<file path="config.mk">
export PLATFORM = asap7
export DESIGN_NAME = ft2232h_tx_stream
export DESIGN_NICKNAME = d
export VERILOG_FILES = /design/src/rtl/ft2232h_tx_stream_pkg.sv /design/src/rtl/ft2232h_tx_stream_fifo.sv /design/src/rtl/ft2232h_tx_stream.sv
export SDC_FILE = /design/constraint.sdc
export NUM_CORES = 1
export LEC_CHECK = 0
export BUFFER_PORTS_ARGS = -buffer_cell BUFx2_ASAP7_75t_R
export CAP_MARGIN = 20
export CORE_ASPECT_RATIO = 1.25
export CORE_MARGIN = 1.2
export CORE_UTILIZATION = 55
export CORNER = WC
export CTS_CLUSTER_SIZE = 30
export DETAILED_ROUTE_END_ITERATION = 6
export MAX_ROUTING_LAYER = M5
export PLACE_DENSITY = 0.74
export SYNTH_ARGS = -nofsm -noshare
export SYNTH_HDL_FRONTEND = slang
export SYNTH_SLANG_ARGS = --single-unit
</file>
<file path="constraint.sdc">
# times in ps, capacitances in fF
create_clock -name clk -period 650 [get_ports clk]
set_input_delay 65 -clock clk [delete_from_list [all_inputs] [get_ports clk]]
set_output_delay 65 -clock clk [all_outputs]
set_load 3 [all_outputs]
</file>
<file path="src/rtl/ft2232h_tx_stream_pkg.sv">
// Shared definitions for the FT2232H synchronous-FIFO transmit stream engine:
// pin state machine encoding, default data width and pin polarity constants.
package ft2232h_pkg;

  localparam int DEF_DATA_W = 8;

  // FT2232H control pins (WR#, TXE#, SI/WU#) are active low.
  localparam logic ACTIVE_LOW   = 1'b0;
  localparam logic INACTIVE_LOW = 1'b1;

  typedef enum logic [1:0] {
    IDLE = 2'd0,
    SEND = 2'd1,
    WAIT = 2'd2
  } tx_state_e;

endpackage

</file>
<file path="src/rtl/ft2232h_tx_stream_fifo.sv">
// ft_sync_fifo: circular byte buffer with show-ahead head and next-head
// outputs. The caller never pushes when full nor pops when empty; the stored
// count distinguishes full from empty because the pointers wrap naturally.
module ft_sync_fifo #(
  parameter int DATA_W = 8,
  parameter int DEPTH  = 16
) (
  input  logic                       clk,
  input  logic                       reset,
  input  logic                       i_push,
  input  logic [DATA_W-1:0]          i_push_data,
  input  logic                       i_pop,
  output logic [DATA_W-1:0]          o_head,
  output logic [DATA_W-1:0]          o_next_head,
  output logic [$clog2(DEPTH):0]     o_level
);

  localparam int AW = $clog2(DEPTH);
  localparam int LW = AW + 1;

  logic [DATA_W-1:0] r_mem [DEPTH];
  logic [AW-1:0]     r_wr_ptr;
  logic [AW-1:0]     r_rd_ptr;
  logic [LW-1:0]     r_level;
  logic [AW-1:0]     w_rd_ptr_next;

  assign w_rd_ptr_next = r_rd_ptr + AW'(1);
  assign o_head        = r_mem[r_rd_ptr];
  assign o_next_head   = r_mem[w_rd_ptr_next];
  assign o_level       = r_level;

  // Storage write port.
  // NOTE: the data array is deliberately not reset; validity is tracked by
  // r_level alone, so clearing it would only cost a reset fan-out.
  always_ff @(posedge clk) begin
    if (i_push) r_mem[r_wr_ptr] <= i_push_data;
  end

  // Pointers and stored count; a simultaneous push and pop leave the count unchanged.
  // NOTE: sequential state uses non-blocking assignments so every register
  // samples pre-edge values regardless of process ordering.
  always_ff @(posedge clk or posedge reset) begin
    if (reset) begin
      r_wr_ptr <= '0;
      r_rd_ptr <= '0;
      r_level  <= '0;
    end else begin
      if (i_push) r_wr_ptr <= r_wr_ptr + AW'(1);
      if (i_pop)  r_rd_ptr <= w_rd_ptr_next;
      case ({i_push, i_pop})
        2'b10:   r_level <= r_level + LW'(1);
        2'b01:   r_level <= r_level - LW'(1);
        default: r_level <= r_level;
      endcase
    end
  end

endmodule

</file>
<file path="src/rtl/ft2232h_tx_stream.sv">
// ft2232h_tx_stream: valid/ready byte stream into a circular buffer, drained
// onto the FT2232H 245 synchronous FIFO pins (WR#, D). A byte is popped only
// on an edge where WR# and TXE# are both low, so TXE# rising mid-burst holds
// the presented byte and re-sends it later.
// Optional build macro FT_TX_SIWU_EN adds the siwu_n send-immediate pulse
// after SIWU_IDLE_CYC idle cycles following traffic.
module ft2232h_tx_stream
  import ft2232h_pkg::*;
#(
  parameter int DATA_W        = DEF_DATA_W,
  parameter int DEPTH         = 16,
  parameter int CNT_W         = 32,
  parameter int SIWU_IDLE_CYC = 64
) (
  input  logic                   clk,
  input  logic                   reset,
  input  logic [DATA_W-1:0]      s_data,
  input  logic                   s_valid,
  output logic                   s_ready,
  input  logic                   txe_n,
  output logic                   wr_n,
  output logic [DATA_W-1:0]      ft_data,
  output logic [$clog2(DEPTH):0] fifo_level,
  output logic                   busy,
  output logic [CNT_W-1:0]       tx_count
`ifdef FT_TX_SIWU_EN
  ,
  output logic                   siwu_n
`endif
);

  localparam int LVL_W = $clog2(DEPTH) + 1;

  tx_state_e         r_state;
  tx_state_e         w_state_next;
  logic              r_run;
  logic              r_wr_n;
  logic              w_wr_n_next;
  logic [DATA_W-1:0] r_ft_data;
  logic [DATA_W-1:0] w_ft_data_next;
  logic [CNT_W-1:0]  r_tx_count;
  logic [DATA_W-1:0] w_head;
  logic [DATA_W-1:0] w_next_head;
  logic [LVL_W-1:0]  w_level;
  logic              w_push;
  logic              w_accept;

  // Space is judged on the registered count only; a pop on the same edge does not free a slot.
  assign s_ready    = r_run & (w_level != LVL_W'(DEPTH));
  assign w_push     = s_valid & s_ready;
  assign w_accept   = (r_wr_n == ACTIVE_LOW) & (txe_n == ACTIVE_LOW);
  assign wr_n       = r_wr_n;
  assign ft_data    = r_ft_data;
  assign fifo_level = w_level;
  assign busy       = (r_state != IDLE);
  assign tx_count   = r_tx_count;

  ft_sync_fifo #(
    .DATA_W (DATA_W),
    .DEPTH  (DEPTH)
  ) u_fifo (
    .clk         (clk),
    .reset       (reset),
    .i_push      (w_push),
    .i_push_data (s_data),
    .i_pop       (w_accept),
    .o_head      (w_head),
    .o_next_head (w_next_head),
    .o_level     (w_level)
  );

  // Pin FSM next-state and next pin values.
  // NOTE: every output of this block is given its hold value first, so no
  // branch can leave one unassigned and infer a latch.
  always_comb begin
    w_state_next   = r_state;
    w_wr_n_next    = r_wr_n;
    w_ft_data_next = r_ft_data;
    case (r_state)
      IDLE: begin
        if (w_level != '0) begin
          if (txe_n == ACTIVE_LOW) begin
            w_ft_data_next = w_head;
            w_wr_n_next    = ACTIVE_LOW;
            w_state_next   = SEND;
          end else begin
            w_state_next   = WAIT;
          end
        end
      end
      SEND: begin
        if (w_accept) begin
          if (w_level > LVL_W'(1)) begin
            // Another byte is already stored: keep streaming one per clock.
            w_ft_data_next = w_next_head;
          end else begin
            // Last stored byte taken; a byte pushed this edge waits for IDLE.
            w_wr_n_next    = INACTIVE_LOW;
            w_ft_data_next = '0;
            w_state_next   = IDLE;
          end
        end else begin
          w_wr_n_next  = INACTIVE_LOW;
          w_state_next = WAIT;
        end
      end
      WAIT: begin
        if (txe_n == ACTIVE_LOW) begin
          // Head is unchanged since nothing popped, so this re-presents the held byte.
          w_ft_data_next = w_head;
          w_wr_n_next    = ACTIVE_LOW;
          w_state_next   = SEND;
        end
      end
      default: begin
        w_wr_n_next    = INACTIVE_LOW;
        w_ft_data_next = '0;
        w_state_next   = IDLE;
      end
    endcase
  end

  // Pin FSM state, registered pins, transmitted-byte count and post-reset ready enable.
  always_ff @(posedge clk or posedge reset) begin
    if (reset) begin
      r_state    <= IDLE;
      r_wr_n     <= INACTIVE_LOW;
      r_ft_data  <= '0;
      r_tx_count <= '0;
      r_run      <= 1'b0;
    end else begin
      r_state   <= w_state_next;
      r_wr_n    <= w_wr_n_next;
      r_ft_data <= w_ft_data_next;
      r_run     <= 1'b1;
      if (w_accept) r_tx_count <= r_tx_count + CNT_W'(1);
    end
  end

`ifdef FT_TX_SIWU_EN
  localparam int IDLE_W = $clog2(SIWU_IDLE_CYC + 1);

  logic [IDLE_W-1:0] r_idle_cnt;
  logic              r_armed;
  logic              r_siwu_n;

  assign siwu_n = r_siwu_n;

  // Idle counter and one-cycle SI/WU# pulse, armed by any accept since the last pulse.
  always_ff @(posedge clk or posedge reset) begin
    if (reset) begin
      r_idle_cnt <= '0;
      r_armed    <= 1'b0;
      r_siwu_n   <= INACTIVE_LOW;
    end else begin
      r_siwu_n <= INACTIVE_LOW;
      if (w_accept) r_armed <= 1'b1;
      if ((r_state != IDLE) || (w_level != '0) || w_push) begin
        r_idle_cnt <= '0;
      end else begin
        if (r_idle_cnt != IDLE_W'(SIWU_IDLE_CYC)) r_idle_cnt <= r_idle_cnt + IDLE_W'(1);
        if ((r_idle_cnt == IDLE_W'(SIWU_IDLE_CYC - 1)) && r_armed) begin
          r_siwu_n <= ACTIVE_LOW;
          r_armed  <= 1'b0;
        end
      end
    end
  end
`else
  // Send-immediate logic is not built; the idle-cycle parameter is left unused.
  logic w_unused_siwu_cfg;
  assign w_unused_siwu_cfg = (SIWU_IDLE_CYC > 0);
`endif

endmodule
</file>
==> summary.txt, run 1 <==
Status
  • Status: complete, no violations

Global route
  • Routing usage on M4: 2.52%
  • GRT Overall Usage: 13.9%
  • GRT overflow: 0
  • Busiest grt layer: M2
  • First-pass GRT wire length: 4640 µm
  • Largest net degree at the start of global routing: 56
  • Global Route M2 Usage: 25.0%
  • Grt M3 use: 22.2%
  • Vias in the first global route: 8685

STA
  • Final period util: 85.8%
  • Final Hold Vio Count: 0
  • Worst-margin pin slew: 189 ps
  • Setup Viol. Count Final: 0
  • Tmin final: 558 ps
  • WHS: 5.92 ps
  • Slew HR: 41.0%
  • Fmax: 1.79 GHz
  • Max Slew Vio Count: 0
  • Setup Skew: 8.43 ps
  • Final setup TNS: 0 ps
  • RSZ-0062 raised after global routing: no

Placement
  • I/O Buffers: 59
  • Cell Area, Placed: 149 µm²
  • Cell total after placement: 1257
  • Final HPWL DP: 2070 µm
  • Placer Congestion: 0.635

Worst setup path
  • Critical Path Start Type: register
  • Critical path capture point type: register
  • Worst path max stage delay: 111 ps
  • CP Cell Sequence: BUFx6f -> BUFx5 -> OR2x2 -> OA211x2 -> AO21x1 -> AO221x1 -> OAI21x1 -> AO221x1
  • Critical path type: register to register
  • Maximum fanout along the worst path: 55
  • Most used cell, CP: AO221x1
  • CP arrival: 653 ps
  • Required time of the critical path: 745 ps
  • CP top delay family: compound AO/OA/AOI/OAI gates
  • Critical path buffers and inverters: 2
  • Slowest stage cell, crit path: DFFASRHQNx1

Clock network
  • CTS tree: done
  • Worst-path clk slew: 26 ps
  • H-tree Lvls: 4
  • Total setup buffers inserted after CTS: 0
  • CTS Buf Count: 17
  • Clk Latency, worst-skew pair: 128 ps
  • Max clock buf depth: 2
  • CTS Sinks: 185
  • Root Buffer Master: BUFx4

Die
  • Std-Cell Rows: 65
  • Core area: 250 µm²
  • Die height: 20.3 µm
  • Die area: 339 µm²
  • Die X: 16.7 µm
  • IO Count: 60
  • Initial core utilization: 56.3%

Min path
  • Worst min-delay path class: input pin to async pin

Finish
  • Area Growth Syn to Fin: 10.2%
  • Fin nets: 1162
  • Share of cells above drive strength 1: 27.4%
  • Most common cell after layout, fill and taps aside: AO21x1
  • Reg area: 58.9 µm²
  • Filler cell count: 1311
  • Finished Layout Cells: 1293
  • Non-Filler Cell Area, Final: 155 µm²
  • Diode count: 0
  • Multi-input logic area: 73.3 µm²
  • Commonest non-fill, non-tap cells in the layout: 204 x AO21x1, 148 x NOR2x1, 128 x DFFHQNx1, 86 x AND2x2, 82 x BUFx2

Power
  • VDD IR max: 0.00358 V
  • Pwr/cell area: 10200 nW/µm²
  • Leak: 1570 nW
  • Power, Total: 1.59 mW

Detailed routing
  • Post-Route WL: 2970 µm
  • Via Count: 9815
  • M4 Wirelength: 260 µm
  • Antenna viol nets, final: 0
  • DR WL/cell: 2.29 µm
  • Drt drc: 0
  • Via density: 7.59
  • WL M2: 1160 µm
  • Drt first pass iters: 4
  • M3 wire len: 1500 µm
  • 1st-iter DRT viols: 250

Synthesis
  • Post-Syn Instances: 1054
  • Mapped Area: 141 µm²
  • Seq cells post-synth: 185
  • Synth cell types: 37
  • Post-synthesis sequential area ratio: 41.8%
  • Mapped Avg Cell Area: 0.134 µm²
  • Synth warn: 1

Run
  • Max_cap viols: 0
-- power by group --
part	internal, mW	total [mW]	leakage (nW)	switching (mW)
Sequential	0.476	0.588	552	0.111
Clock	0.148	0.250	130	0.102
Combinational	0.398	0.752	891	0.353
Total	1.02	1.59	1570	0.567
-- Yosys cell counts --
cell type	instances	area, µm²
DFFHQNx1	128	37.3
OA22x2	4	0.583
TIEHIx1	1	0.0437
OA211x2	21	2.45
OR5x1	6	0.700
NAND3x1	1	0.160
AND2x2	86	7.52
AND5x1	2	0.233
AND4x1	5	0.510
NOR2x1	148	12.9
BUFx3	12	1.05
AO222x2	9	1.57
AO32x1	3	0.350
NAND2x1	15	1.31
OA33x2	1	0.146
OA221x2	2	0.467
AND3x1	22	1.92
OR2x2	14	1.22
AOI211x1	2	0.350
AO21x1	204	17.8
AND4x2	1	0.117
OA222x2	5	0.875
AO221x1	16	2.33
OAI21x1	15	1.75
DFFASRHQNx1	57	21.6
XNOR2x1	2	0.350
OA21x2	6	0.612
XNOR2x2	41	6.58
AOI22x1	6	0.875
OAI22x1	1	0.146
INVx1	77	3.37
BUFx2	57	4.16
AOI21x1	13	1.52
AO211x2	5	1.17
OR3x1	29	2.54
AO22x1	14	1.84
OR4x1	23	2.35
-- cell type report --
class	instances	area share [%]
sequential	185	38.0
multi-input combinational	722	47.2
clock buffer	24	3.56
tie	58	1.63
timing repair buffer	89	4.41
tap	130	2.44
inverter	77	2.22
clock inverter	8	0.517
-- kinds of logic after synthesis --
kind of cell,synth area share (%)
AND/OR/NAND/NOR,22.4
AO/OA/AOI/OAI,24.8
flip-flops,41.8
buffers and inverters,6.09
XOR/XNOR,4.92
other,0.0310
-- flip-flops by register name (all words and copies together), names as in the netlist --
| name | flops |
|---|---|
| u_fifo.o_level | 5 |
| u_fifo.r_rd_ptr | 4 |
| wr_n | 1 |
| r_run | 1 |
| u_fifo.r_mem | 128 |
| tx_count | 32 |
| u_fifo.r_wr_ptr | 4 |
| r_state | 2 |
| ft_data | 8 |
-- path summary, 6_finish.rpt --
path	start	to	slack (ps)	cells after the start
max	u_fifo.r_rd_ptr[1]$_DFFE_PP0P_	ft_data[0]$_DFFE_PP0P_	92	8
min	reset	u_fifo.o_level[1]$_DFFE_PP0P_	6	3
max reg2reg	u_fifo.r_rd_ptr[1]$_DFFE_PP0P_	ft_data[0]$_DFFE_PP0P_	92	8
min reg2reg	ft_data[6]$_DFFE_PP0P_	ft_data[6]$_DFFE_PP0P_	89	1
max in group asynchronous	reset	tx_count[19]$_DFFE_PP0P_	466	4
min in group clk	s_data[4]	u_fifo.r_mem[15][4]$_DFFE_PP_	7	2
-- worst reg2reg max path, stage by stage (launching register included) --
cell	delay, ps
DFFASRHQNx1	111
BUFx6f	67
BUFx5	86
OR2x2	65
OA211x2	55
AO21x1	34
AO221x1	49
OAI21x1	18
AO221x1	41
-- stage by stage --
step | util, % | setup slack, ps
3_5_place_dp | 59.4 | 104
6_report | 62.0 | 92.0
4_1_cts | 62.0 | 101
3_3_place_gp | 59.4 | 108
2_1_floorplan | - | 145
5_1_grt | 62.0 | 81.1
-- layer usage --
layer	part of all wire, %	vias up
M1	-	3758
M2	39	5467
M3	51	535
M4	8.8	55
M5	1.5	0
M6	0	0
M7	0	-
-- what timing repair did --
item                                   4_1_cts  5_1_grt
hold buffers                                 3        1
gates resized for setup                      0        0
endpoints found under the hold margin       47        1
No activity file was read; power rests on OpenSTA's default activity.
==> inputs of run 2 (changes only) <==
SYNTH_HIERARCHICAL = 1   (was not set)
SYNTH_MINIMUM_KEEP_SIZE = 0   (was not set)
==> summary.txt, run 2 <==
Worst setup path
  • Critical path type: register to register (unchanged)
  • Slowest stage cell, crit path: DFFASRHQNx1 (unchanged)
  • Required time of the critical path: 753 ps (was 745 ps)
  • Worst path max stage delay: 105 ps (was 111 ps)
  • Critical path capture point type: register (unchanged)
  • CP Cell Sequence: INVx1 -> OR4x1 -> OA21x2 -> AND2x2 -> BUFx2 -> NAND2x1 -> OR4x1 -> BUFx2 -> NAND2x1 -> OA21x2 (was BUFx6f -> BUFx5 -> OR2x2 -> OA211x2 -> AO21x1 -> AO221x1 -> OAI21x1 -> AO221x1)
  • CP arrival: 701 ps (was 653 ps)
  • Maximum fanout along the worst path: 16 (was 55)
  • Critical Path Start Type: register (unchanged)

Clock network
  • Clk Latency, worst-skew pair: 127 ps (was 128 ps)
  • CTS tree: done (unchanged)
  • Max clock buf depth: 2 (unchanged)
  • CTS resizes: 0 (unchanged)
  • CTS Buf Count: 17 (unchanged)
  • CTS Sinks: 185 (unchanged)
  • H-tree Lvls: 4 (unchanged)
  • Root Buffer Master: BUFx4 (unchanged)
  • Worst-path clk slew: 25 ps (was 26 ps)

Detailed routing
  • Post-Route WL: 3080 µm (was 2970 µm)
  • Antenna viol nets, final: 0 (unchanged)
  • Drt first pass iters: 4 (unchanged)
  • Drt drc: 0 (unchanged)
  • DR WL/cell: 2.26 µm (was 2.29 µm)
  • Via Count: 10183 (was 9815)
  • Via density: 7.47 (was 7.59)
  • 1st-iter DRT viols: 209 (was 250)

Synthesis
  • Mapped Area: 149 µm² (was 141 µm²)
  • Top-area cell type share of the netlist area: 25.0% (was 26.5%)
  • Synth warn: 33 (was 1)
  • Post-synthesis sequential area ratio: 39.5% (was 41.8%)
  • Most frequent cells after synthesis: 136 x AO21x1, 128 x DFFHQNx1, 125 x NAND2x1 (was 204 x AO21x1, 148 x NOR2x1, 128 x DFFHQNx1)
  • Synth top area cells: DFFHQNx1 25%, DFFASRHQNx1 14%, AO21x1 8.0% (was DFFHQNx1 26%, DFFASRHQNx1 15%, AO21x1 13%)
  • Seq cells post-synth: 185 (unchanged)
  • Post-Syn Instances: 1143 (was 1054)
  • Synth cell types: 44 (was 37)
  • Async SR Flop Fraction: 30.8% (unchanged)
  • Mapped Avg Cell Area: 0.130 µm² (was 0.134 µm²)
  • Leading area contributor after synthesis: DFFHQNx1 (unchanged)
  • Commonest register cell after synthesis: DFFHQNx1 (unchanged)
  • Top-count cell post-synth: AO21x1 (unchanged)

Global route
  • Vias in the first global route: 9189 (was 8685)
  • GRT overflow: 0 (unchanged)
  • First-pass GRT wire length: 4810 µm (was 4640 µm)
  • Largest net degree at the start of global routing: 71 (was 56)
  • GRT Overall Usage: 13.5% (was 13.9%)

Die
  • Die height: 20.8 µm (was 20.3 µm)
  • Core area: 265 µm² (was 250 µm²)
  • Initial core utilization: 56.3% (about the same)
  • Die X: 17.1 µm (was 16.7 µm)
  • IO Count: 60 (unchanged)
  • Std-Cell Rows: 67 (was 65)
  • Die area: 356 µm² (was 339 µm²)

STA
  • RSZ-0062 raised after global routing: no (unchanged)
  • Post-route worst setup slack: 52.0 ps (was 92.0 ps)
  • Final period util: 92.0% (was 85.8%)
  • Final Hold Vio Count: 0 (unchanged)
  • Setup Viol. Count Final: 0 (unchanged)
  • Max Slew Vio Count: 0 (unchanged)
  • Setup Skew: 9.30 ps (was 8.43 ps)
  • Tmin final: 598 ps (was 558 ps)
  • Slew HR: 27.8% (was 41.0%)
  • Fmax: 1.67 GHz (was 1.79 GHz)
  • Worst-margin pin slew: 231 ps (was 189 ps)
  • Final setup TNS: 0 ps (unchanged)

Finish
  • Commonest non-fill, non-tap cells in the layout: 136 x AO21x1, 128 x DFFHQNx1, 125 x NAND2x1, 122 x INVx1, 88 x NOR2x1 (was 204 x AO21x1, 148 x NOR2x1, 128 x DFFHQNx1, 86 x AND2x2, 82 x BUFx2)
  • Share of cells above drive strength 1: 30.0% (was 27.4%)
  • Largest Register: u_fifo/r_mem (was u_fifo.r_mem)
  • Area Growth Syn to Fin: 7.36% (was 10.2%)
  • Most common cell after layout, fill and taps aside: AO21x1 (unchanged)
  • Reg area: 58.9 µm² (unchanged)
  • Multi-input logic area: 76.4 µm² (was 73.3 µm²)
  • Diode count: 0 (unchanged)
  • Max reg flops: 128 (unchanged)
  • Filler cell count: 1417 (was 1311)
  • Fin nets: 1229 (was 1162)

Run
  • Max_cap viols: 0 (unchanged)

Min path
  • Worst min-delay path class: input pin to async pin (unchanged)

Placement
  • Placer Congestion: 0.604 (was 0.635)
  • Final HPWL DP: 2150 µm (was 2070 µm)
  • I/O Buffers: 59 (unchanged)
  • Placement Setup Slack: 70.8 ps (was 104 ps)

Status
  • Status: complete, no violations (unchanged)

Power
  • VDD IR max: 0.00400 V (was 0.00358 V)
  • Leak: 1590 nW (was 1570 nW)
  • Pwr/cell area: 10200 nW/µm² (about the same)
run 2: changes by cell type in the layout (fill, tap and decap cells not counted), moves of 13 or more:
cell / previous run / this run
NAND2x1: 15 / 125
OA21x2: 6 / 78
AO21x1: 204 / 136
AND2x2: 86 / 25
NOR2x1: 148 / 88
OA211x2: 21 / 80
INVx1: 74 / 122
AND3x1: 22 / 9
run 2: final cells by class:
class	instances	area share, %
multi-input combinational	737	47.7
tie	58	1.58
clock inverter	8	0.401
inverter	128	3.55
timing repair buffer	89	4.26
sequential	185	36.8
tap	134	2.44
clock buffer	24	3.22
run 2: report_power, final:
part | leakage, nW | switching, mW | internal (mW) | total [mW]
registers | 557 | 0.119 | 0.466 | 0.585
logic | 919 | 0.388 | 0.421 | 0.809
clock network | 118 | 0.0979 | 0.135 | 0.233
run 2: worst max-delay path: cells and delay by family, from the launching register on:
kind	cells	cell delay (ps)
buffers and inverters	3	184
DFF	1	105
and+or+nand+nor	5	208
AOI/OAI and AO/OA	2	70
run 2: cell families after synthesis:
| family | synth area share, % |
|---|---|
| DFF | 39.5 |
| and+or+nand+nor | 20.3 |
| other | 0.0587 |
| buffers and inverters | 9.18 |
| xor gates and xnor gates | 4.26 |
| adders and majority gates | 0.137 |
| AOI/OAI and AO/OA | 26.5 |
run 2: metrics by stage:
stage / hold slack [ps] / cell area [µm²] / total power [mW] / instances / util, %
2_1_floorplan: 77.7 / 152 / 1.31 / 1199 / -
3_3_place_gp: 85.1 / 154 / 1.39 / 1329 / 58.2
3_5_place_dp: 85.0 / 154 / 1.39 / 1329 / 58.2
4_1_cts: 0.0725 / 160 / 1.63 / 1363 / 60.5
5_1_grt: 0.0208 / 160 / 1.68 / 1363 / 60.5
6_report: 4.89 / 160 / 1.63 / 1363 / 60.5
run 2: worst paths after layout:
kind                                                    start                       endpoint  slack (ps)  cells past startpoint
worst max-delay path            u_fifo/o_level[1]$_DFFE_PP0P_   u_fifo/r_mem[6][0]$_DFFE_PP_          52                     10
worst min-delay path                                    reset        tx_count[3]$_DFFE_PP0P_           5                      3
worst max register to register  u_fifo/o_level[1]$_DFFE_PP0P_   u_fifo/r_mem[6][0]$_DFFE_PP_          52                     10
worst min register to register         ft_data[3]$_DFFE_PP0P_         ft_data[3]$_DFFE_PP0P_          85                      1
max in group asynchronous                               reset       tx_count[31]$_DFFE_PP0P_         478                      4
min in group clk                                    s_data[7]  u_fifo/r_mem[11][7]$_DFFE_PP_           9                      2
run 2: layer usage:
| layer | track usage, % | wire length (µm) |
|---|---|---|
| M7 | - | 0 |
| M5 | 2.12 | 54 |
| M4 | 2.04 | 222 |
| M2 | 23.3 | 1170 |
| M6 | - | 0 |
| M3 | 22.7 | 1630 |
run 2: repair_timing:
item | CTS | global route
endpoints found under the hold margin | 37 | 0
hold buffers | 2 | 0
setup buffers | 0 | 0
==> inputs of run 3 (changes only) <==
CORE_UTILIZATION = 40   (was 55)
PLACE_DENSITY = 0.57   (was 0.74)
==> summary.txt, run 3 (synthesized netlist as in run 2, its figures left out) <==
Status
  • Status: complete, no violations (unchanged)

Detailed routing
  • Drt drc: 0 (unchanged)
  • Via Count: 10114 (was 10183)
  • DR WL/cell: 2.43 µm (was 2.26 µm)
  • Drt first pass iters: 4 (unchanged)
  • Via density: 7.30 (was 7.47)
  • Post-Route WL: 3360 µm (was 3080 µm)
  • Antenna viol nets, final: 0 (unchanged)
  • 1st-iter DRT viols: 267 (was 209)

Clock network
  • H-tree Lvls: 4 (unchanged)
  • CTS Buf Count: 17 (unchanged)
  • Worst-path clk slew: 20 ps (was 25 ps)
  • CTS tree: done (unchanged)
  • CTS Sinks: 185 (unchanged)
  • Max clock buf depth: 2 (unchanged)
  • # hold bufs at CTS: 0 (was 2)
  • Clk Latency, worst-skew pair: 118 ps (was 127 ps)
  • Root Buffer Master: BUFx8 (was BUFx4)
  • CTS resizes: 0 (unchanged)
  • Total setup buffers inserted after CTS: 0 (unchanged)

Die
  • Core area: 367 µm² (was 265 µm²)
  • Die height: 24.0 µm (was 20.8 µm)
  • Die X: 19.7 µm (was 17.1 µm)
  • Die area: 472 µm² (was 356 µm²)
  • Initial core utilization: 40.6% (was 56.3%)
  • Std-Cell Rows: 79 (was 67)
  • IO Count: 60 (unchanged)

Finish
  • Share of cells above drive strength 1: 30.0% (about the same)
  • Area Growth Syn to Fin: 8.54% (was 7.36%)
  • Most common cell after layout, fill and taps aside: AO21x1 (unchanged)
  • Largest Register: u_fifo/r_mem (unchanged)
  • Fin nets: 1227 (was 1229)
  • Multi-input logic area: 76.4 µm² (unchanged)
  • Reg area: 58.9 µm² (unchanged)
  • Commonest non-fill, non-tap cells in the layout: 136 x AO21x1, 128 x DFFHQNx1, 125 x NAND2x1, 121 x INVx1, 88 x NOR2x1 (was 136 x AO21x1, 128 x DFFHQNx1, 125 x NAND2x1, 122 x INVx1, 88 x NOR2x1)
  • Diode count: 0 (unchanged)
  • Max reg flops: 128 (unchanged)
  • Filler cell count: 1917 (was 1417)

Power
  • Leak: 1620 nW (was 1590 nW)
  • Internal power: 1.05 mW (was 1.02 mW)
  • Clock power frac: 16.4% (was 14.3%)
  • Power, Total: 1.67 mW (was 1.63 mW)
  • VDD IR max: 0.00284 V (was 0.00400 V)
  • Logic pwr share: 48.3% (was 49.7%)
  • Flop pwr share: 35.3% (was 35.9%)
  • Net Sw Power: 0.621 mW (was 0.604 mW)
  • Net Sw Frac: 37.2% (was 37.1%)
  • Pwr/cell area: 10300 nW/µm² (was 10200 nW/µm²)

STA
  • Fmax: 1.70 GHz (was 1.67 GHz)
  • Worst-margin pin slew: 238 ps (was 231 ps)
  • Final Hold Vio Count: 0 (unchanged)
  • Post-route worst setup slack: 60.1 ps (was 52.0 ps)
  • RSZ-0062 raised after global routing: no (unchanged)
  • Max Slew Vio Count: 0 (unchanged)
  • Setup Viol. Count Final: 0 (unchanged)
  • Final period util: 90.7% (was 92.0%)
  • Setup Skew: 9.23 ps (was 9.30 ps)
  • Slew HR: 25.6% (was 27.8%)
  • Final setup TNS: 0 ps (unchanged)
  • Tmin final: 590 ps (was 598 ps)

Placement
  • I/O Buffers: 59 (unchanged)
  • Placer Congestion: 0.646 (was 0.604)
  • Placement Setup Slack: 66.6 ps (was 70.8 ps)
  • Final HPWL DP: 2330 µm (was 2150 µm)

Worst setup path
  • Worst path max stage delay: 104 ps (was 105 ps)
  • CP arrival: 682 ps (was 701 ps)
  • Critical Path Start Type: register (unchanged)
  • Slowest stage cell, crit path: DFFASRHQNx1 (unchanged)
  • R2R Path Start: u_fifo/o_level[1]$_DFFE_PP0P_ (unchanged)
  • Reg-to-Reg End: u_fifo/r_mem[12][6]$_DFFE_PP_ (was u_fifo/r_mem[6][0]$_DFFE_PP_)
  • R2R setup slack: 60 ps (was 52 ps)
  • CP Cell Sequence: INVx1 -> OR4x1 -> OA21x2 -> AND2x2 -> BUFx2 -> NAND2x1 -> OR4x1 -> BUFx2 -> NAND2x1 -> OA21x2 (unchanged)
  • Maximum fanout along the worst path: 16 (unchanged)
  • Required time of the critical path: 742 ps (was 753 ps)
  • Critical path type: register to register (unchanged)
  • Critical path capture point type: register (unchanged)
  • R2r worst-path depth: 10 (unchanged)

Run
  • Max_cap viols: 0 (unchanged)

Global route
  • GRT Overall Usage: 11.2% (was 13.5%)
  • Vias in the first global route: 9079 (was 9189)
  • GRT overflow: 0 (unchanged)
  • First-pass GRT wire length: 5080 µm (was 4810 µm)
  • Largest net degree at the start of global routing: 57 (was 71)

Min path
  • Worst min-delay path class: input pin to async pin (unchanged)
-- run 3: changes by cell type in the layout (fill, tap and decap cells not counted), moves of 2 or more --
cell     delta
BUFx16f    +16
BUFx10     -15
BUFx2       -4
INVx6       +4
BUFx24      -3
BUFx3       +2
-- run 3: area by class of cell --
cell class / count / share of cell area [%]
timing repair buffer: 87 / 4.13
sequential: 185 / 36.4
clock inverter: 11 / 0.685
inverter: 128 / 3.52
clock buffer: 21 / 3.63
tap: 158 / 2.85
tie: 58 / 1.57
multi-input combinational: 737 / 47.2
-- run 3: routing by layer --
metal | routed length (µm) | part of all wire [%] | global-route usage (%)
M2 | 1380 | 41 | 19.6
M3 | 1700 | 51 | 18.1
M4 | 218 | 6.5 | 2.08
M5 | 68 | 2.0 | 2.01
M6 | 0 | 0 | -
M7 | 0 | 0 | -
-- run 3: metrics by stage --
step / area, µm² / std cells / hold WS (ps) / utilization, %
2_1_floorplan: 152 / 1199 / 77.7 / -
3_3_place_gp: 155 / 1353 / 84.7 / 42.1
3_5_place_dp: 155 / 1353 / 88.3 / 42.1
4_1_cts: 162 / 1385 / 2.56 / 44.0
5_1_grt: 162 / 1385 / 5.39 / 44.0
6_report: 162 / 1385 / 3.03 / 44.0
-- run 3: critical path, delay by kind of cell, from the launching register on --
kind                   cells  cell delay, ps
AOI/OAI and AO/OA          2              67
buffers and inverters      3             183
DFF                        1             104
and+or+nand+nor            5             202
-- run 3: how the worst max path moves through the flow --
stage	start	end	slack, ps	cells past startpoint
after floorplan	u_fifo/o_level[4]$_DFFE_PP0P_	u_fifo/o_level[4]$_DFFE_PP0P_	71	11
after global placement	u_fifo/o_level[1]$_DFFE_PP0P_	u_fifo/r_mem[12][0]$_DFFE_PP_	74	10
after detailed placement	u_fifo/o_level[1]$_DFFE_PP0P_	u_fifo/r_mem[12][6]$_DFFE_PP_	67	10
after CTS	u_fifo/o_level[1]$_DFFE_PP0P_	u_fifo/r_mem[12][6]$_DFFE_PP_	63	10
after global routing	u_fifo/o_level[1]$_DFFE_PP0P_	u_fifo/r_mem[12][0]$_DFFE_PP_	43	10
final	u_fifo/o_level[1]$_DFFE_PP0P_	u_fifo/r_mem[12][6]$_DFFE_PP_	60	10
-- run 3: power by group through the flow --
stage | registers [mW] | logic (mW) | clock network, mW
3_5_place_dp | 0.596 | 0.803 | 0
3_3_place_gp | 0.597 | 0.799 | 0
2_1_floorplan | 0.566 | 0.743 | 0
5_1_grt | 0.598 | 0.843 | 0.286
4_1_cts | 0.589 | 0.805 | 0.277
6_report | 0.589 | 0.807 | 0.273
